--- src/rtl/systolic_drain_ctrl.sv ---
// Drain sequencer: reads the N x N accumulators row by row, writes them one element
// per cycle to the output RAM, then clears them. Optional ReLU: define DRAIN_RELU_EN.
module systolic_drain_ctrl #(
   parameter int N       = 8,
   parameter int DW      = 32,
   parameter int OADDR_W = 8
) (
   input  logic                  clk,
   input  logic                  rst,
   input  logic                  start,
   input  logic [OADDR_W-1:0]    base_addr,
   output logic                  busy,
   output logic                  done,
   output logic [$clog2(N)-1:0]  row_sel,
   input  logic [N*DW-1:0]       acc_row,
   input  logic                  ram_o_ready,
   output logic                  ram_o_wren,
   output logic [OADDR_W-1:0]    ram_o_addr,
   output logic [DW-1:0]         ram_o_data,
   output logic [N*N-1:0]        clr_accum
);

   localparam int RW = $clog2(N);

   localparam logic [1:0] S_IDLE  = 2'd0;
   localparam logic [1:0] S_FETCH = 2'd1;
   localparam logic [1:0] S_WRITE = 2'd2;
   localparam logic [1:0] S_CLEAR = 2'd3;

   logic [1:0]          state_q, state_d;
   logic [RW-1:0]       r_q, r_d;
   logic [RW-1:0]       c_q, c_d;
   logic [RW-1:0]       rsel_q, rsel_d;
   logic [OADDR_W-1:0]  base_q, base_d;
   logic [N*DW-1:0]     rowbuf_q, rowbuf_d;

   logic [DW-1:0]       elem;
   logic [DW-1:0]       elem_out;
   logic [OADDR_W-1:0]  lin_idx;

   always_comb begin
      state_d  = state_q;
      r_d      = r_q;
      c_d      = c_q;
      rsel_d   = rsel_q;
      base_d   = base_q;
      rowbuf_d = rowbuf_q;
      case (state_q)
         S_IDLE: begin
            if (start) begin
               base_d  = base_addr;
               r_d     = '0;
               c_d     = '0;
               state_d = S_FETCH;
            end
         end
         S_FETCH: begin
            rowbuf_d = acc_row;
            rsel_d   = r_q;
            state_d  = S_WRITE;
         end
         S_WRITE: begin
            // A stalled RAM port freezes the whole sequence.
            if (ram_o_ready) begin
               if (c_q == RW'(N - 1)) begin
                  c_d = '0;
                  if (r_q == RW'(N - 1)) begin
                     r_d     = '0;
                     state_d = S_CLEAR;
                  end else begin
                     r_d     = r_q + 1'b1;
                     state_d = S_FETCH;
                  end
               end else begin
                  c_d = c_q + 1'b1;
               end
            end
         end
         S_CLEAR: state_d = S_IDLE;
         default: state_d = S_IDLE;
      endcase
   end

   always_ff @(posedge clk) begin
      if (rst) begin
         state_q  <= S_IDLE;
         r_q      <= '0;
         c_q      <= '0;
         rsel_q   <= '0;
         base_q   <= '0;
         rowbuf_q <= '0;
      end else begin
         state_q  <= state_d;
         r_q      <= r_d;
         c_q      <= c_d;
         rsel_q   <= rsel_d;
         base_q   <= base_d;
         rowbuf_q <= rowbuf_d;
      end
   end

   always_comb begin
      elem    = rowbuf_q[int'(c_q)*DW +: DW];
      lin_idx = OADDR_W'(int'(r_q) * N + int'(c_q));
`ifdef DRAIN_RELU_EN
      elem_out = elem[DW-1] ? '0 : elem;
`else
      elem_out = elem;
`endif
   end

   // row_sel follows r only while fetching so the row mux sees a live select in FETCH.
   assign row_sel    = (state_q == S_FETCH) ? r_q : rsel_q;
   assign busy       = (state_q != S_IDLE);
   assign done       = (state_q == S_CLEAR);
   assign clr_accum  = {(N*N){done}};
   assign ram_o_wren = (state_q == S_WRITE) && ram_o_ready;
   assign ram_o_addr = (state_q == S_WRITE) ? (base_q + lin_idx) : '0;
   assign ram_o_data = (state_q == S_WRITE) ? elem_out : '0;

endmodule

--- config.mk ---
export PLATFORM = ihp-sg13g2
export DESIGN_NAME = systolic_drain_ctrl
export DESIGN_NICKNAME = d
export VERILOG_FILES = /design/src/rtl/systolic_drain_ctrl.sv
export SDC_FILE = /design/constraint.sdc
export NUM_CORES = 1
export LEC_CHECK = 0
export ABC_AREA = 1
export BUFFER_PORTS_ARGS = -buffer_cell sg13g2_buf_2
export CAP_MARGIN = 5
export CORE_MARGIN = 22
export CORE_UTILIZATION = 55
export CTS_CLUSTER_SIZE = 8
export DETAILED_ROUTE_END_ITERATION = 8
export PLACE_DENSITY_LB_ADDON = 0.15
export SYNTH_ARGS = -nofsm -noshare
export SYNTH_HDL_FRONTEND = slang
export SYNTH_SLANG_ARGS = --single-unit
--- constraint.sdc ---
create_clock -name clk -period 1.4 [get_ports clk]
set_input_delay 0.14 -clock clk [delete_from_list [all_inputs] [get_ports clk]]
set_output_delay 0.14 -clock clk [all_outputs]
set_load 0.02 [all_outputs]
==> results.sh <==
export IMPL_seq_area_frac_synth=0.526
export IMPL_antenna_found_initial=0
export IMPL_min_path_type="primary input to flop"
export IMPL_hold_slack_ns=0.0185
export IMPL_synth_top_cell_area_share=0.526
export IMPL_power_leakage_uw=0.861
export IMPL_vias_per_cell=5.87
export IMPL_grt_ovfl_total=0
export IMPL_wl_um=82200
export IMPL_slew_viol_final=0
export IMPL_die_width_um=260
export IMPL_ys_types=26
export IMPL_p_switching_uw=3830
export IMPL_power_density_nw_per_um2=553
export IMPL_critPathRequiredTime_ns=1.26
export IMPL_synth_seq_cells=275
export IMPL_nNetsFinal=2962
export IMPL_pre_cts_ws_ns=-0.121
export IMPL_final_cells=2698
export IMPL_synth_most_common_cell="a21oi_1"
export IMPL_yosys_most_used_dff="dfrbpq_1"
export IMPL_hold_viol_final=0
export IMPL_track_usage=0.150
export IMPL_die_y_um=260
export IMPL_violations="setup timing"
export IMPL_syn_to_final_growth_pct=48.1
export IMPL_drtIter0Drc=1299
export IMPL_gp_congestion=0.628
export IMPL_max_slew_worst_pin_slew_ns=0.254
export IMPL_seq_power_share=0.554
export IMPL_htreeDepth=3
export IMPL_synthMuxAreaShare=0
export IMPL_synth_area_um2=25600
export IMPL_drc=0
export IMPL_ir_worst_vdd_v=0.00888
export IMPL_yosysTopAreaCell="dfrbpq_1"
export IMPL_period_needed_ns=1.65
export IMPL_clock_latency_ns=0.31
export IMPL_power_internal_uw=17200
export IMPL_grt_pass1_wl_um=116000
export IMPL_yosys_area_share_simple=0.130
export IMPL_critPathLaunchType="flop"
export IMPL_netlist_instances=1734
export IMPL_p_sw_frac=0.182
export IMPL_start_util=0.561
export IMPL_clkPwrFrac=0.341
export IMPL_grt_setup_unrepaired="true"
export IMPL_pin_count=378
export IMPL_grt_pass1_vias=15278
export IMPL_num_antenna_cells=0
export IMPL_period_share=1.18
export IMPL_row_count=56
export IMPL_synth_xor_xnor_area_share=0.00170
export IMPL_synth_comb_area_leader="compound AO/OA/AOI/OAI gates"
export IMPL_vias=15835
export IMPL_core_area_um2=45600
export IMPL_cts_buffers=44
export IMPL_taps=0
export IMPL_dp_hpwl_um=60300
export IMPL_dieArea_um2=67500
export IMPL_synth_compound_area_frac=0.221
export IMPL_nFillCells=1571
export IMPL_setup_viol=35
export IMPL_cp_end_kind="primary output"
export IMPL_synth_area_top_cells="dfrbpq_1 (53%), a21oi_1 (10%), o21ai_1 (9.6%)"
export IMPL_setup_slack_ns=-0.252
export IMPL_portBuffers=377
export IMPL_dr_pass1_iters=5
export IMPL_cp_data_arrival_time_ns=1.51
export IMPL_drtAntennaViolNets=0
export IMPL_crit_fanout=5
export IMPL_clock_sinks=275
export IMPL_synth_top_cells_by_count="a21oi_1 (284), inv_1 (280), dfrbpq_1 (275)"
export IMPL_status="complete, but fails checks"
export IMPL_critPathKind="flop to primary output"
export IMPL_drv_fanout=0
export IMPL_wl_per_cell_um=30.5
export IMPL_maxSlewHeadroom=0.899
export IMPL_clk_root_buffer_cell="buf_8"
export IMPL_grt_max_degree=9
export IMPL_final_layout_size_suffix_gt1_frac=0.213
export IMPL_p_comb_frac=0.105
export IMPL_drv_cap=0
export IMPL_cts_buffer_depth=3
export IMPL_fmax_mhz=605
export IMPL_dp_cells=2462
export IMPL_clk_pin_slew_worst_paths_ns=0.03
export IMPL_clock_skew_ns=0.00844
export IMPL_syn_avg_cell_area_um2=14.8
export IMPL_cts_tree="done"
export IMPL_yosys_warnings=1
worst paths after layout:
check	endpoint	start	slack [ns]	cells past startpoint
hold / removal	rowbuf_q[206]	acc_row[206]	0.02	3
hold reg to reg	rsel_q[0]	rsel_q[0]	0.30	2
setup reg to reg	rowbuf_q[117]	state_q[0]	0.05	9
setup / recovery	ram_o_data[9]	c_q[1]	-0.25	9
placed cells by master, fill, tap and decap left out, types with 56 or more instances in the layout:
cell	Yosys	routed
tiehi	1	275
buf_1	167	184
a22oi_1	56	56
buf_8	1	56
a21oi_1	284	284
buf_2	34	401
nand2b_1	129	129
dlygate4sd3_1	0	174
nand3_1	131	131
o21ai_1	270	270
dfrbpq_1	275	272
inv_1	280	276
state kept, by name, summed over array words and instances (netlist names):
signal	cells
base_q	8
c_q	3
r_q	3
rowbuf_q	256
rsel_q	3
state_q	2
per-stage QoR:
step                setup TNS, ns  total power, uW  area, um2   util
finish                      -6.49            21000      37900  0.831
global route               -10.35            21500      37900  0.831
CTS                         -6.89            20800      37300  0.818
detailed placement          -2.02            13400      31800  0.698
global placement                0            13300      31700  0.695
floorplan                       0            12600      27600      -
layer usage:
metal | routed length [um] | global-route usage | vias up
Metal1 | - | - | 7546
Metal2 | 39500 | 0.367 | 7437
Metal3 | 35600 | 0.234 | 848
Metal4 | 7110 | 0.0164 | 4
Metal5 | 15 | 0 | -
worst max-delay path, cell delays in order (launching register included):
cell and delay (ns):
dfrbpq_2 0.19, inv_2 0.04, nor2_2 0.04, buf_8 0.09, buf_16 0.08, buf_2 0.10
a22oi_1 0.18, nand3_1 0.25, and3_1 0.16, buf_8 0.09
cell type report:
cell class                      count  area [um2]  area share
Sequential cell                   275       13500       0.355
Multi-Input combinational cell    973        9060       0.239
Inverter                          283        1560      0.0411
Timing Repair Buffer              842        9750       0.257
Clock buffer                       50        2070      0.0547
Tie cell                          275        2000      0.0526
power by group through the flow:
stage | sequential [uW] | clock (uW) | combinational [uW]
6_report | 11600 | 7140 | 2210
3_5_place_dp | 11700 | 0 | 1680
3_3_place_gp | 11700 | 0 | 1630
2_1_floorplan | 11600 | 0 | 999
5_1_grt | 11700 | 7410 | 2390
4_1_cts | 11600 | 7110 | 2040
cells by family after synthesis:
group	after synthesis
buffers and inverters	485
other	1
AOI/OAI and AO/OA	611
and+or+nand+nor	359
xor gates and xnor gates	3
DFF	275
timing repair:
action,in CTS,in global routing
hold buffers,156,18
endpoints found under the setup margin,39,59
endpoints found under the hold margin,158,18
gates resized for setup,112,34
pin swaps,41,20
setup buffers,11,5
Power figures use the tool's default switching activity.
